[src/rtl/fetch_sequencer_if.sv]
// Bundle of fetch-sequencer signals: imem request/response, decode handoff, branch resolve, link write.
// Latency: none (wires only).
// Backpressure: carries imem_req/imem_ack and instr_valid/instr_ready; no storage here.
// Ports: master = sequencer side (drives imem_req/addr, instr*, flush, lr_*);
//        slave  = environment side (drives imem_ack/rdata, instr_ready, branch info).
interface fetch_sequencer_if;
    logic        imem_req;
    logic [31:0] imem_addr;
    logic        imem_ack;
    logic [31:0] imem_rdata;
    logic        instr_valid;
    logic        instr_ready;
    logic [31:0] instr;
    logic [31:0] instr_pc;
    logic        br_valid;
    logic [10:0] ALUCtl_code;
    logic [23:0] br_address;
    logic [31:0] br_pc;
    logic        execute_flag;
    logic        flush;
    logic        lr_we;
    logic [31:0] lr_data;

    modport master (
        output imem_req, imem_addr, instr_valid, instr, instr_pc, flush, lr_we, lr_data,
        input  imem_ack, imem_rdata, instr_ready, br_valid, ALUCtl_code, br_address, br_pc, execute_flag
    );

    modport slave (
        input  imem_req, imem_addr, instr_valid, instr, instr_pc, flush, lr_we, lr_data,
        output imem_ack, imem_rdata, instr_ready, br_valid, ALUCtl_code, br_address, br_pc, execute_flag
    );
endinterface

[src/rtl/fetch_sequencer.sv]
// Instruction-fetch controller: owns the PC, issues imem requests, hands words to decode, applies B/BL redirects.
// Latency: ack->instr_valid 1 cycle, instr_ready->next imem_req 1 cycle, br_valid->flush/lr_we 1 cycle.
// Backpressure: holds one fetched word while instr_ready=0; no new request is issued until decode takes it.
// Ports: clk, reset (sync, active-high), bus (fetch_sequencer_if.master) carrying imem, decode, branch and r14 signals.
module fetch_sequencer #(
    parameter logic [31:0] RESET_PC  = 32'd0,
    parameter logic [10:0] ALUCTL_B  = 11'd31,
    parameter logic [10:0] ALUCTL_BL = 11'd32
) (
    input  logic              clk,
    input  logic              reset,
    fetch_sequencer_if.master bus
);
    typedef enum logic [1:0] {BOOT, FETCH, HOLD} state_t;

    state_t      state_q, state_d;
    logic [31:0] pc_q, pc_d;
    logic        kill_q, kill_d;
    logic [31:0] imem_addr_q, imem_addr_d;
    logic [31:0] instr_q, instr_d;
    logic [31:0] instr_pc_q, instr_pc_d;
    logic        flush_q, flush_d;
    logic        lr_we_q, lr_we_d;
    logic [31:0] lr_data_q, lr_data_d;

    logic        is_branch;
    logic        taken;
    logic        taken_bl;
    logic [31:0] target;

    assign is_branch = (bus.ALUCtl_code == ALUCTL_B) || (bus.ALUCtl_code == ALUCTL_BL);
    assign taken     = bus.br_valid & bus.execute_flag & is_branch;
    assign taken_bl  = bus.br_valid & bus.execute_flag & (bus.ALUCtl_code == ALUCTL_BL);
    // Word offset scaled to bytes; +8 accounts for the pipelined PC read-ahead. Wraps mod 2^32.
    assign target    = bus.br_pc + {{6{bus.br_address[23]}}, bus.br_address, 2'b00} + 32'd8;

    always_comb begin
        state_d     = state_q;
        kill_d      = kill_q;
        imem_addr_d = imem_addr_q;
        instr_d     = instr_q;
        instr_pc_d  = instr_pc_q;
        flush_d     = taken;
        lr_we_d     = taken_bl;
        lr_data_d   = taken_bl ? (bus.br_pc + 32'd4) : lr_data_q;
        pc_d        = taken ? target : pc_q;

        case (state_q)
            BOOT: begin
                state_d     = FETCH;
                imem_addr_d = pc_d;
            end
            FETCH: begin
                if (bus.imem_ack) begin
                    if (kill_q || taken) begin
                        // Response belongs to a squashed path: drop it and refetch from the live pc.
                        kill_d      = 1'b0;
                        imem_addr_d = pc_d;
                    end else begin
                        instr_d    = bus.imem_rdata;
                        instr_pc_d = imem_addr_q;
                        pc_d       = imem_addr_q + 32'd4;
                        state_d    = HOLD;
                    end
                end else if (taken) begin
                    // Request must stay stable until acked; remember to discard its data.
                    kill_d = 1'b1;
                end
            end
            HOLD: begin
                if (taken) begin
                    state_d     = FETCH;
                    imem_addr_d = pc_d;
                end else if (bus.instr_ready) begin
                    state_d     = FETCH;
                    imem_addr_d = pc_q;
                end
            end
            default: state_d = BOOT;
        endcase
    end

    always_ff @(posedge clk) begin
        if (reset) begin
            state_q     <= BOOT;
            pc_q        <= RESET_PC;
            kill_q      <= 1'b0;
            imem_addr_q <= RESET_PC;
            instr_q     <= 32'd0;
            instr_pc_q  <= 32'd0;
            flush_q     <= 1'b0;
            lr_we_q     <= 1'b0;
            lr_data_q   <= 32'd0;
        end else begin
            state_q     <= state_d;
            pc_q        <= pc_d;
            kill_q      <= kill_d;
            imem_addr_q <= imem_addr_d;
            instr_q     <= instr_d;
            instr_pc_q  <= instr_pc_d;
            flush_q     <= flush_d;
            lr_we_q     <= lr_we_d;
            lr_data_q   <= lr_data_d;
        end
    end

    assign bus.imem_req    = (state_q == FETCH);
    assign bus.instr_valid = (state_q == HOLD);
    assign bus.imem_addr   = imem_addr_q;
    assign bus.instr       = instr_q;
    assign bus.instr_pc    = instr_pc_q;
    assign bus.flush       = flush_q;
    assign bus.lr_we       = lr_we_q;
    assign bus.lr_data     = lr_data_q;
endmodule

[src/flat_wrapper.sv]
// flat-port wrapper written by rule: the top's interface ports become plain ports
module fetch_sequencer_flat 
#(
    parameter logic [31:0] RESET_PC  = 32'd0,
    parameter logic [10:0] ALUCTL_B  = 11'd31,
    parameter logic [10:0] ALUCTL_BL = 11'd32
)
  (clk, reset, bus_imem_req, bus_imem_addr, bus_instr_valid, bus_instr, bus_instr_pc, bus_flush, bus_lr_we, bus_lr_data, bus_imem_ack, bus_imem_rdata, bus_instr_ready, bus_br_valid, bus_ALUCtl_code, bus_br_address, bus_br_pc, bus_execute_flag);
  fetch_sequencer_if bus_i ();
  input  logic clk;
  input  logic reset;
  output wire logic [$bits(bus_i.imem_req)-1:0] bus_imem_req;
  output wire logic [$bits(bus_i.imem_addr)-1:0] bus_imem_addr;
  output wire logic [$bits(bus_i.instr_valid)-1:0] bus_instr_valid;
  output wire logic [$bits(bus_i.instr)-1:0] bus_instr;
  output wire logic [$bits(bus_i.instr_pc)-1:0] bus_instr_pc;
  output wire logic [$bits(bus_i.flush)-1:0] bus_flush;
  output wire logic [$bits(bus_i.lr_we)-1:0] bus_lr_we;
  output wire logic [$bits(bus_i.lr_data)-1:0] bus_lr_data;
  input wire logic [$bits(bus_i.imem_ack)-1:0] bus_imem_ack;
  input wire logic [$bits(bus_i.imem_rdata)-1:0] bus_imem_rdata;
  input wire logic [$bits(bus_i.instr_ready)-1:0] bus_instr_ready;
  input wire logic [$bits(bus_i.br_valid)-1:0] bus_br_valid;
  input wire logic [$bits(bus_i.ALUCtl_code)-1:0] bus_ALUCtl_code;
  input wire logic [$bits(bus_i.br_address)-1:0] bus_br_address;
  input wire logic [$bits(bus_i.br_pc)-1:0] bus_br_pc;
  input wire logic [$bits(bus_i.execute_flag)-1:0] bus_execute_flag;
  assign bus_imem_req = bus_i.imem_req;
  assign bus_imem_addr = bus_i.imem_addr;
  assign bus_instr_valid = bus_i.instr_valid;
  assign bus_instr = bus_i.instr;
  assign bus_instr_pc = bus_i.instr_pc;
  assign bus_flush = bus_i.flush;
  assign bus_lr_we = bus_i.lr_we;
  assign bus_lr_data = bus_i.lr_data;
  assign bus_i.imem_ack = bus_imem_ack;
  assign bus_i.imem_rdata = bus_imem_rdata;
  assign bus_i.instr_ready = bus_instr_ready;
  assign bus_i.br_valid = bus_br_valid;
  assign bus_i.ALUCtl_code = bus_ALUCtl_code;
  assign bus_i.br_address = bus_br_address;
  assign bus_i.br_pc = bus_br_pc;
  assign bus_i.execute_flag = bus_execute_flag;
  fetch_sequencer #(.RESET_PC(RESET_PC), .ALUCTL_B(ALUCTL_B), .ALUCTL_BL(ALUCTL_BL)) u_core (.clk(clk), .reset(reset), .bus(bus_i));
endmodule
[config.mk]
export PLATFORM = asap7
export DESIGN_NAME = fetch_sequencer_flat
export DESIGN_NICKNAME = d
export VERILOG_FILES = /design/src/rtl/fetch_sequencer_if.sv /design/src/rtl/fetch_sequencer.sv /design/src/flat_wrapper.sv
export SDC_FILE = /design/constraint.sdc
export NUM_CORES = 1
export LEC_CHECK = 0
export BUFFER_PORTS_ARGS = -buffer_cell BUFx2_ASAP7_75t_R
export CAP_MARGIN = 30
export CORE_MARGIN = 1
export CORE_UTILIZATION = 30
export CORNER = BC
export CTS_BUF_LIST = BUFx4_ASAP7_75t_R
export DETAILED_ROUTE_END_ITERATION = 8
export GPL_TIMING_DRIVEN = 0
export PLACE_DENSITY = 0.47
export SYNTH_ARGS = -nofsm -noshare
export SYNTH_HDL_FRONTEND = slang
export SYNTH_SLANG_ARGS = --single-unit
export TNS_END_PERCENT = 20
[constraint.sdc]
# times in ps, capacitances in fF
create_clock -name clk -period 444 [get_ports clk]
set_input_delay 88.8 -clock clk [delete_from_list [all_inputs] [get_ports clk]]
set_output_delay 88.8 -clock clk [all_outputs]
set_load 2 [all_outputs]
Word level (Yosys, flattened, before mapping)
Index checks and enable logic that the tools add are counted.
{"block": "word_totals", "reg_bits": 165, "latchBits": 0, "ramBits": 0, "mem_bits_ro": 0, "input_bits": 105, "out_inout_bits": 132, "mem_count": 0}
{"block": "op_classes", "addsub": 4, "mul": 0, "div_mod_pow": 0, "magnitude_cmp": 0, "n_eq_ne": 9, "shifts": 0, "muxes": 17, "bitwise_logic": 4, "reduce_logical": 9}
{"operator": "$mux W32", "count": 8}
{"operator": "$pmux W32 S3", "count": 1}
{"operator": "$add A32 B3 Y32 const B", "count": 2}
{"operator": "$add A32 B32 Y32", "count": 1}
{"operator": "$add A32 B4 Y32 const B", "count": 1}
{"operator": "$eq A11 B5 Y1 const B", "count": 1}
{"operator": "$eq A11 B6 Y1 const B", "count": 1}
{"operator": "$reduce_and A3 Y1", "count": 3}
{"operator": "$mux W2", "count": 4}
{"operator": "$ne A2 B1 Y1 const B", "count": 3}
{"operator": "$pmux W2 S3", "count": 1}
{"operator": "$reduce_and A4 Y1", "count": 1}
{"operator": "$and A1 B1 Y1", "count": 3}
{"operator": "$mux W1", "count": 3}
{"operator": "$ne A3 B1 Y1 const B", "count": 1}
{"operator": "$reduce_bool A3 Y1", "count": 1}
{"operator": "$eq A2 B1 Y1 const B", "count": 1}
{"operator": "$eq A2 B2 Y1 const B", "count": 1}
{"operator": "$logic_not A2 Y1", "count": 1}
{"operator": "$logic_or A1 B1 Y1", "count": 2}
{"operator": "$ne A2 B2 Y1 const B", "count": 1}
{"operator": "$reduce_bool A2 Y1", "count": 1}
{"operator": "$not A1 Y1", "count": 1}

Longest topological paths before layout
Gate-level depths: netlist of run 1.
{"block": "logic_depth", "depth_word": 7, "depth_mapped": 11, "depth_no_buf": 10}

Worst setup path after synthesis of run 1
OpenSTA, ideal clock, no wires.
{"block": "synth_timing", "kind": "input -> register", "start": "input port bus_br_pc[3]", "end": "register u_core.imem_addr_q[25], in the netlist u_core.bus.imem_addr[25]", "t_arrival_ps": 339.0, "required_time_ps": 428.9, "path_slack_ps": 89.8, "path_stages": 11, "n_path_buf": 1, "path_cell_list": "BUFx2 > XNOR2x2 > AND2x2 > FAx1 > OA31x2 > OA21x2 > OA222x2 > OR3x1 > AND3x1 > AND3x1 > OA31x2"}
{"block": "synth_via", "elab_chain_cells": 6}
{"element": "start, declared", "line_no": "flat_wrapper.sv:26", "source": "input wire logic [$bits(bus_i.br_pc)-1:0] bus_br_pc;"}
{"element": "$add A32 B32 Y32 *", "line_no": "fetch_sequencer.sv:35", "source": "assign target = bus.br_pc + {{6{bus.br_address[23]}}, bus.br_address, 2'b00} + 32'd8;"}
{"element": "$add A32 B4 Y32 *", "line_no": "fetch_sequencer.sv:35"}
{"element": "$mux W32 *", "line_no": "fetch_sequencer.sv:46", "source": "pc_d = taken ? target : pc_q;"}
{"element": "$mux W32", "line_no": "fetch_sequencer.sv:55", "source": "if (kill_q || taken) begin"}
{"element": "$mux W32", "line_no": "fetch_sequencer.sv:54", "source": "if (bus.imem_ack) begin"}
{"element": "$pmux W32 S3 *", "line_no": "fetch_sequencer.sv:48", "source": "case (state_q)"}
{"element": "end signal, assigned", "line_no": "fetch_sequencer.sv:98", "source": "imem_addr_q <= imem_addr_d;"}
{"element": "end, declared", "line_no": "fetch_sequencer.sv:19", "source": "logic [31:0] imem_addr_q, imem_addr_d;"}
Mark *: on every way between the ends. The rest lies on a longest branch, timed or not. The select of a mux whose other input is x is not followed.
A chain may end at the register's enable or synchronous reset.

Worst setup path after layout of run 1
{"block": "layout_timing", "start": "register u_core.imem_addr_q[5], in the netlist u_core.bus.imem_addr[5]", "end": "register u_core.pc_q[31]"}
{"block": "layout_via", "elab_chain_cells": 4}
{"element": "$add A32 B3 Y32", "line_no": "fetch_sequencer.sv:62", "source": "pc_d = imem_addr_q + 32'd4;"}
{"element": "$mux W32", "line_no": "fetch_sequencer.sv:55"}
{"element": "$mux W32", "line_no": "fetch_sequencer.sv:54"}
{"element": "$mux W32", "line_no": "fetch_sequencer.sv:48"}
{"element": "end signal, assigned", "line_no": "fetch_sequencer.sv:96", "source": "pc_q <= pc_d;"}
{"element": "end, declared", "line_no": "fetch_sequencer.sv:17", "source": "logic [31:0] pc_q, pc_d;"}
No other way between the ends.

==> results of run 1 <==
-- layout make-up --
type | count | area [um^2] | share of cell area (%)
sequential | 165 | 48.1 | 24.7
multi-input combinational | 958 | 107 | 54.7
clock inverter | 15 | 2.67 | 1.37
buffer | 116 | 8.62 | 4.42
clock buffer | 17 | 1.74 | 0.890
inverter | 169 | 7.39 | 3.79
timing repair buffer | 200 | 14.6 | 7.48
tap | 176 | 5.13 | 2.63
-- power groups by stage --
stage	registers, mW	logic [mW]	clock network (mW)
3_3_place_gp	0.640	0.487	0
3_5_place_dp	0.640	0.488	0
6_report	0.618	0.486	0.381
2_1_floorplan	0.638	0.392	0
5_1_grt	0.620	0.508	0.408
4_1_cts	0.618	0.490	0.390
-- cells by family after synthesis --
logic type,Yosys count,share of synthesized area (%)
AOI/OAI and AO/OA,404,27.0
buffers and inverters,285,9.37
DFF,165,28.2
xor gates and xnor gates,130,12.2
and+or+nand+nor,418,22.8
adders and majority gates,6,0.504
-- how the worst max path moves through the flow --
stage	slack (ps)	cells after the start	to	from
after floorplan	90	11	u_core.bus.imem_addr[25]	bus_br_pc[3]
after global placement	59	10	u_core.bus.lr_data[31]	bus_br_pc[3]
after detailed placement	58	10	u_core.bus.lr_data[31]	bus_br_pc[3]
final	65	10	u_core.pc_q[31]	u_core.bus.imem_addr[5]
after global routing	58	10	u_core.pc_q[31]	u_core.bus.imem_addr[5]
after CTS	65	10	u_core.pc_q[31]	u_core.bus.imem_addr[5]
-- cell usage in the layout, fill, tap and decap left out, types with 31 or more instances in the layout --
cell / count
AND2x2: 58
AND3x1: 42
AO21x1: 92
BUFx2: 313
DFFHQNx1: 165
INVx1: 169
NAND2x1: 101
NOR2x1: 47
OA211x2: 143
OA21x2: 51
OAI21x1: 31
OR2x2: 55
OR3x1: 37
XNOR2x2: 101
-- registers in the layout (all words and copies together) (netlist names) --
name / flops
u_core.bus.instr_pc: 32
u_core.bus.instr: 32
u_core.bus.flush: 1
u_core.state_q: 2
u_core.bus.imem_addr: 32
u_core.kill_q: 1
u_core.pc_q: 32
u_core.bus.lr_we: 1
u_core.bus.lr_data: 32
-- Yosys cell counts (7+ instances only) --
cell type,number
DFFHQNx1,165
NAND2x1,101
NAND3x1,10
INVx1,169
OAI22x1,10
AND3x1,42
OA21x2,51
OAI21x1,31
AOI21x1,25
AO21x1,92
AND2x2,58
AO22x1,7
AO32x1,11
OR3x1,37
XNOR2x2,101
OR2x2,55
XOR2x2,28
OR4x1,29
BUFx2,113
NOR2x1,47
OA211x2,143
AND4x1,17
AOI22x1,7
-- metal layers --
| layer | vias up | GRT usage, % | routed length (um) |
|---|---|---|---|
| M1 | 5246 | - | - |
| M2 | 7466 | 21.3 | 2180 |
| M4 | 155 | 3.23 | 391 |
| M6 | 0 | 0 | 0 |
| M7 | - | 0 | 0 |
| M5 | 2 | 2.65 | 184 |
| M3 | 638 | 16.7 | 2290 |
-- worst max-delay path, stage by stage (launching register included) --
cell	delay [ps]
DFFHQNx1	52
OR5x1	37
BUFx3	20
OR5x1	43
OR4x2	43
OR5x1	48
OR5x1	46
OR3x1	29
XNOR2x1	17
OR3x1	24
OAI21x1	7
-- per-stage QoR --
step | cell area, um^2 | total power, mW | instances | hold WS, ps
CTS | 195 | 1.50 | 1816 | 36.2
detailed placement | 190 | 1.13 | 1784 | 36.6
finish | 195 | 1.49 | 1816 | 37.1
floorplan | 171 | 1.03 | 1408 | 35.2
global route | 195 | 1.54 | 1816 | 34.6
global placement | 190 | 1.13 | 1784 | 36.6
==> qor.txt, run 1 <==
Nets@finish: 1733
Yosys Warn Count: 1
Final Setup Violations: 0
Combinational share of power: 32.7%
Fin. max-slew vios: 0
Post-synth top area share: 28.2%
Clk network pwr share: 25.7%
H-tree levels: 4
Drc violations: 0
Arrival time at the worst endpoint: 432 ps
DRT Pass-1 Iters: 4
Root Buffer Master: BUFx4
Initial Utilization: 30.2%
Peak supply drop: 2.02 mV
Die height: 25.9 um
Synth Register Bits: 165
Clock latency at the later pin of the worst-skew pair: 63 ps
Unique masters post-synth: 41
Total global routing overflow: 0
IO Pins: 237
Deepest clock path buffer count: 2
Hold Crit Depth: 1
Detailed Route WL: 5040 um
Synth area leaders: DFFHQNx1, OA211x2, XNOR2x2
Area of the core: 566 um^2
Worst R2R Path Depth: 10
CP Capture Type: register
WHS Endpoint: u_core.bus.instr_pc[0]
Number of post-CTS setup repair buffers: 0
Post-DP HPWL: 4020 um
Port buffer count: 200
Post-cts sizing count: 0
Cell count after synthesis: 1408
DRT iter0 DRCs: 297
Seq/Total Area, Yosys: 28.2%
FP Rows: 88
Worst Path Required: 496 ps
Total CTS buffers: 17
Unrepaired setup endpoints after global routing: no
Syn_area_per_cell: 0.121 um^2
Flop-to-flop setup slack: 65 ps
Max Cap Viol: 0
Final WS setup: 64.9 ps
F_max: 2640 MHz
Fillcell total: 2857
Setup TNS: 0 ps
Synthesized cell area: 171 um^2
Largest net degree at the start of global routing: 18
Routed wire length per instance: 2.78 um
Period utilization: 85.4%
Crit start category: register
Clock Sinks: 165
Die ar.: 669 um^2
Crit path max fanout: 7
Final hold vios: 0
Worst reg2reg path startpoint: u_core.bus.imem_addr[5]
Syn Nets: 1514
Slew Limit Headroom: 75.7%
Crit Path Category: register to register
Routability Congestion: 0.575
Clock Skews: 5.03 ps
Outcome: completed
Routed Antenna Nets: 0
Pre-CTS WS: 58.2 ps
Share of layout cells above drive strength 1: 49.1%
Sw Ratio: 34.9%
First-pass GRT wire length: 7290 um
Die Span X: 25.9 um
Vias in the first global route: 12000
CTS tree: done
CTS Hold Bufs: 0
Internal power: 967 uW
Final Core Density: 34.4%
Yosys top cell by area: DFFHQNx1
Total GRT Usage: 8.94%
Hold Path Class: register to register
Period minus WS final: 379 ps
Worst slew pin tran: 77.8 ps
Switching pwr: 518 uW
Top FF cell, synth: DFFHQNx1
CTS clk-pin slew, worst paths: 23 ps
Vias per inst: 7.44
RR Endpoint: u_core.pc_q[31]
DR vias: 13500
Async SR Flop Fraction: 0%
Synth-to-layout area growth: 14.1%
Sequential power share: 41.6%
Cell leakage power: 133 nW
Hold path start: u_core.bus.instr_pc[0]
Diode count: 0
Pwr dens: 7620 mW/mm^2
Power figures use the tool's default switching activity.
==> inputs of run 2 (changes only) <==
==> constraint.sdc (replaced) <==
# times in ps, capacitances in fF
create_clock -name clk -period 444 [get_ports clk]
set_input_delay 22.2 -clock clk [delete_from_list [all_inputs] [get_ports clk]]
set_output_delay 22.2 -clock clk [all_outputs]
set_load 2 [all_outputs]
==> qor.txt, run 2 (synthesis gave the netlist of run 1 again) <==
Gr busiest metal: M2 (unchanged)
Area of the core: 566 um^2 (unchanged)
WL M2: 2210 um (was 2180 um)
Worst Path Required: 496 ps (about the same)
Root Buffer Master: BUFx4 (unchanged)
Final Setup Violations: 0 (unchanged)
GR Util M3: 17.1% (was 16.7%)
Post-DP HPWL: 4020 um (unchanged)
Crit path max fanout: 7 (unchanged)
Cell leakage power: 139 nW (was 133 nW)
GRT M4 Usage: 3.05% (was 3.23%)
Top cell by count, worst path: OR5x1 (unchanged)
Period utilization: 85.4% (about the same)
Clock latency at the later pin of the worst-skew pair: 63 ps (about the same)
Cell family with most CP delay: simple AND/OR/NAND/NOR gates (unchanged)
Largest net degree at the start of global routing: 18 (unchanged)
Die height: 25.9 um (unchanged)
Total chip power: 1.51 mW (was 1.49 mW)
DR vias: 14000 (was 13500)
Deepest clock path buffer count: 2 (unchanged)
Highest-count cells in the layout ignoring fill and taps: BUFx2, INVx1, DFFHQNx1 (unchanged)
Diode count: 0 (unchanged)
Worst slew pin tran: 79.7 ps (was 77.8 ps)
DRT Pass-1 Iters: 4 (unchanged)
CP Capture Type: register (unchanged)
CTS tree: done (unchanged)
Post-Place Cell Area: 190 um^2 (unchanged)
Die ar.: 669 um^2 (unchanged)
Number of buffers and inverters on the critical path: 1 (unchanged)
Hold Crit Depth: 4 (was 1)
F_max: 2640 MHz (about the same)
Fin area: 203 um^2 (was 195 um^2)
WHS Endpoint: u_core.bus.lr_data[1] (was u_core.bus.instr_pc[0])
Detailed Route WL: 5120 um (was 5040 um)
Vias in the first global route: 12600 (was 12000)
IO Pins: 237 (unchanged)
Max Cap Viol: 0 (unchanged)
DR WL M4: 376 um (was 391 um)
Slew Limit Headroom: 75.1% (was 75.7%)
Total global routing overflow: 0 (unchanged)
Total GRT Usage: 9.10% (was 8.94%)
Routed wire length per instance: 2.65 um (was 2.78 um)
Initial Utilization: 30.2% (unchanged)
Worst reg2reg path startpoint: u_core.bus.imem_addr[5] (unchanged)
Clock Sinks: 165 (unchanged)
Share of layout cells above drive strength 1: 52.5% (was 49.1%)
Nets@finish: 1847 (was 1733)
Worst path slowest cell: DFFHQNx1 (unchanged)
M3 wire length: 2340 um (was 2290 um)
Smallest hold slack: 6.28 ps (was 37.1 ps)
Hold path start: bus_br_pc[1] (was u_core.bus.instr_pc[0])
Unrepaired setup endpoints after global routing: no (unchanged)
Peak supply drop: 2.03 mV (was 2.02 mV)
CP cell instances: OR5x1, BUFx3, OR5x1, OR4x2, OR5x1, OR5x1, OR3x1, XNOR2x1, OR3x1, OAI21x1 (unchanged)
Total CTS buffers: 17 (unchanged)
Routability Congestion: 0.575 (unchanged)
Setup TNS: 0 ps (unchanged)
Flop-to-flop setup slack: 65 ps (about the same)
Commonest non-fill, non-tap cell in the layout: BUFx2 (unchanged)
Crit start category: register (unchanged)
Hold Path Class: input pin to register (was register to register)
Period minus WS final: 379 ps (about the same)
FP Rows: 88 (unchanged)
Synth-to-layout area growth: 19.0% (was 14.1%)
Vias per inst: 7.26 (was 7.44)
H-tree levels: 4 (unchanged)
Fin. max-slew vios: 0 (unchanged)
Port buffer count: 200 (unchanged)
M2 Use GR: 21.7% (was 21.3%)
Outcome: completed (unchanged)
Clock Skews: 5.31 ps (was 5.03 ps)
CTS clk-pin slew, worst paths: 23 ps (about the same)
Worst R2R Path Depth: 10 (unchanged)
Final hold vios: 0 (unchanged)
Crit Path Category: register to register (unchanged)
Pwr dens: 7440 mW/mm^2 (was 7620 mW/mm^2)
Die Span X: 25.9 um (unchanged)
First-pass GRT wire length: 7480 um (was 7290 um)
RR Endpoint: u_core.pc_q[31] (unchanged)
Crit path largest cell delay: 51 ps (was 52 ps)
Routed Antenna Nets: 0 (unchanged)
Arrival time at the worst endpoint: 431 ps (was 432 ps)
DRT iter0 DRCs: 266 (was 297)
Drc violations: 0 (unchanged)
run 2: cell count changes in the layout (fill, tap and decap cells not counted):
cell / previous run / this run
BUFx2: 313 / 427
run 2: layout make-up:
type	instances	area, um^2
timing repair buffer	314	22.9
buffer	116	8.62
clock buffer	17	1.74
multi-input combinational	958	107
fill	2900	363
sequential	165	48.1
inverter	169	7.39
clock inverter	15	2.67
tap	176	5.13
run 2: per-stage QoR:
stage | std cells | utilization, % | setup slack (ps)
final | 1930 | 35.9 | 65.0
after global routing | 1930 | 35.9 | 57.6
after CTS | 1930 | 35.9 | 64.8
after detailed placement | 1784 | 33.7 | 70.7
after global placement | 1784 | 33.7 | 69.4
after floorplan | 1408 | - | 91.7
run 2: tightest hold or removal path, stage by stage:
cell and delay [ps]:
BUFx2 10, BUFx2 15, BUFx2 14, OA211x2 21
run 2: per-layer routing:
layer	share of wire [%]	up-vias
M7	0	-
M6	0	0
M5	3.6	2
M4	7.3	152
M3	46	658
M2	43	7727
M1	-	5474
run 2: power by group:
part / total, mW / internal [mW] / leakage [nW] / switching [mW]
clock network: 0.382 / 0.124 / 2.69 / 0.258
registers: 0.618 / 0.599 / 27.0 / 0.0185
logic: 0.512 / 0.262 / 109 / 0.249
total: 1.51 / 0.985 / 139 / 0.526
run 2: worst max path at each step:
stage / startpoint / end / cells after the start
final: u_core.bus.imem_addr[5] / u_core.pc_q[31] / 10
after global routing: u_core.bus.imem_addr[5] / u_core.pc_q[31] / 10
after CTS: u_core.bus.imem_addr[5] / u_core.pc_q[31] / 10
after detailed placement: u_core.bus.imem_addr[5] / u_core.pc_q[31] / 10
after global placement: u_core.bus.imem_addr[5] / u_core.pc_q[31] / 10
after floorplan: u_core.bus.imem_addr[5] / u_core.pc_q[31] / 10
run 2: timing repair:
action,4_1_cts,5_1_grt
setup endpoints to repair,0,0
hold endpoints to repair,53,0
setup buffers,0,0
resized for setup,0,0
hold buffers,114,0
==> inputs of run 3 (changes only) <==
--- a/config.mk
+++ b/config.mk
@@ -5,7 +5,7 @@
 export SDC_FILE = /design/constraint.sdc
 export NUM_CORES = 1
 export LEC_CHECK = 0
-export BUFFER_PORTS_ARGS = -buffer_cell BUFx2_ASAP7_75t_R
+export BUFFER_PORTS_ARGS = -buffer_cell BUFx4_ASAP7_75t_R
 export CAP_MARGIN = 30
 export CORE_MARGIN = 1
 export CORE_UTILIZATION = 30
@@ -14,6 +14,7 @@
 export DETAILED_ROUTE_END_ITERATION = 8
 export GPL_TIMING_DRIVEN = 0
 export PLACE_DENSITY = 0.47
+export REMOVE_ABC_BUFFERS = 1
 export SYNTH_ARGS = -nofsm -noshare
 export SYNTH_HDL_FRONTEND = slang
 export SYNTH_SLANG_ARGS = --single-unit
==> qor.txt, run 3 (synthesis gave the netlist of run 1 again) <==
CP Capture Type: register (unchanged)
Period minus WS final: 412 ps (was 379 ps)
Cell leakage power: 143 nW (was 139 nW)
H-tree levels: 4 (unchanged)
Sequential power share: 41.2% (was 40.9%)
Diode count: 0 (unchanged)
Vias in the first global route: 12200 (was 12600)
Commonest non-fill, non-tap cell in the layout: BUFx4 (was BUFx2)
DRT Pass-1 Iters: 4 (unchanged)
Final hold vios: 0 (unchanged)
Number of post-CTS setup repair buffers: 0 (unchanged)
Vias per inst: 7.16 (was 7.26)
Fin area: 205 um^2 (was 203 um^2)
IO Pins: 237 (unchanged)
Largest net degree at the start of global routing: 81 (was 18)
Area of the core: 566 um^2 (unchanged)
Nets@finish: 1761 (was 1847)
Root Buffer Master: BUFx4 (unchanged)
Period utilization: 92.8% (was 85.4%)
Die height: 25.9 um (unchanged)
CTS Hold Bufs: 85 (was 114)
Peak supply drop: 2.06 mV (was 2.03 mV)
Worst R2R Path Depth: 9 (was 10)
DRT iter0 DRCs: 312 (was 266)
FP Rows: 88 (unchanged)
Total chip power: 1.51 mW (about the same)
Final Core Density: 36.2% (was 35.9%)
Clk network pwr share: 24.4% (was 25.2%)
Pwr dens: 7360 mW/mm^2 (was 7440 mW/mm^2)
Total CTS buffers: 17 (unchanged)
Drc violations: 0 (unchanged)
Hold Crit Depth: 3 (was 4)
Post-Place Cell Area: 193 um^2 (was 190 um^2)
Fin. max-slew vios: 0 (unchanged)
F_max: 2430 MHz (was 2640 MHz)
Total global routing overflow: 0 (unchanged)
Outcome: completed (unchanged)
Slew Limit Headroom: 27.6% (was 75.1%)
First-pass GRT wire length: 6670 um (was 7480 um)
Worst Path Required: 491 ps (was 496 ps)
Worst slew pin tran: 232 ps (was 79.7 ps)
Internal power: 1.00 mW (was 985 uW)
Port buffer count: 236 (was 200)
Routed wire length per instance: 2.40 um (was 2.65 um)
Clock Skews: 5.08 ps (was 5.31 ps)
Die ar.: 669 um^2 (unchanged)
Clock latency at the later pin of the worst-skew pair: 63 ps (about the same)
Detailed Route WL: 4430 um (was 5120 um)
Share of layout cells above drive strength 1: 50.1% (was 52.5%)
CTS tree: done (unchanged)
Crit path max fanout: 80 (was 7)
Clock Sinks: 165 (unchanged)
Post-DP HPWL: 3240 um (was 4020 um)
Arrival time at the worst endpoint: 459 ps (was 431 ps)
Post-cts sizing count: 0 (unchanged)
Switching pwr: 505 uW (was 526 uW)
Routed Antenna Nets: 0 (unchanged)
Deepest clock path buffer count: 2 (unchanged)
Total GRT Usage: 7.91% (was 9.10%)
Combinational share of power: 34.4% (was 33.9%)
Highest-count cells in the layout ignoring fill and taps: BUFx4, INVx1, DFFHQNx1 (was BUFx2, INVx1, DFFHQNx1)
DR vias: 13200 (was 14000)
Hold Path Class: input pin to register (unchanged)
Routability Congestion: 0.540 (was 0.575)
Final Setup Violations: 0 (unchanged)
CTS clk-pin slew, worst paths: 24 ps (was 23 ps)
Unrepaired setup endpoints after global routing: no (unchanged)
Die Span X: 25.9 um (unchanged)
Initial Utilization: 30.2% (unchanged)
Sw Ratio: 33.5% (was 34.8%)
Synth-to-layout area growth: 19.8% (was 19.0%)
Max Cap Viol: 0 (unchanged)
Crit Path Category: input pin to register (was register to register)
Crit start category: input pin (was register)
==> run 3: worst paths after layout <==
check | slack [ps] | from | to
setup / recovery | 32 | bus_ALUCtl_code[7] | u_core.bus.instr_pc[0]
hold / removal | 7 | bus_br_pc[24] | u_core.bus.lr_data[24]
setup reg to reg | 61 | u_core.bus.imem_addr[5] | u_core.pc_q[31]
hold reg to reg | 37 | u_core.bus.instr_pc[0] | u_core.bus.instr_pc[0]
==> run 3: metal layers <==
| metal | vias up | routed length (um) | track usage (%) |
|---|---|---|---|
| M3 | 509 | 2030 | 14.8 |
| M7 | - | 0 | 0 |
| M4 | 156 | 259 | 2.57 |
| M5 | 0 | 163 | 2.29 |
| M2 | 7230 | 1980 | 19.1 |
| M1 | 5302 | - | - |
| M6 | 0 | 0 | 0 |
==> run 3: cell type report <==
class	instances	area [um^2]
repair buffers	344	33.3
flip-flops and latches	165	48.1
inverters	169	7.41
fillers	2765	361
clock buffers	17	1.74
multi-input cells	958	107
well taps	176	5.13
clock inverters	15	2.14
==> run 3: metrics by stage <==
step,hold slack [ps],TNS [ps],worst slack (ps),cells
2_1_floorplan,16.9,-420,-39.9,1292
3_3_place_gp,36.1,-15193,-196,1704
3_5_place_dp,36.5,-262,-21.4,1710
4_1_cts,0.0964,0,51.5,1827
5_1_grt,0.000396,0,35.7,1844
6_report,7.32,0,31.8,1844
==> run 3: power groups by stage <==
stage	clock, mW	sequential [mW]	combinational, mW
floorplan	0	0.641	0.359
finish	0.367	0.621	0.518
global route	0.397	0.624	0.543
detailed placement	0	0.644	0.501
CTS	0.380	0.622	0.519
global placement	0	0.644	0.509
==> run 3: worst max-delay path, cell delays in order <==
cell and delay [ps]:
BUFx4 16, NOR2x1 6, AND5x1 113, OAI21x1 79, AND3x1 42, AND2x4 40, BUFx16f 33, AO21x1 38
AOI21x1 11
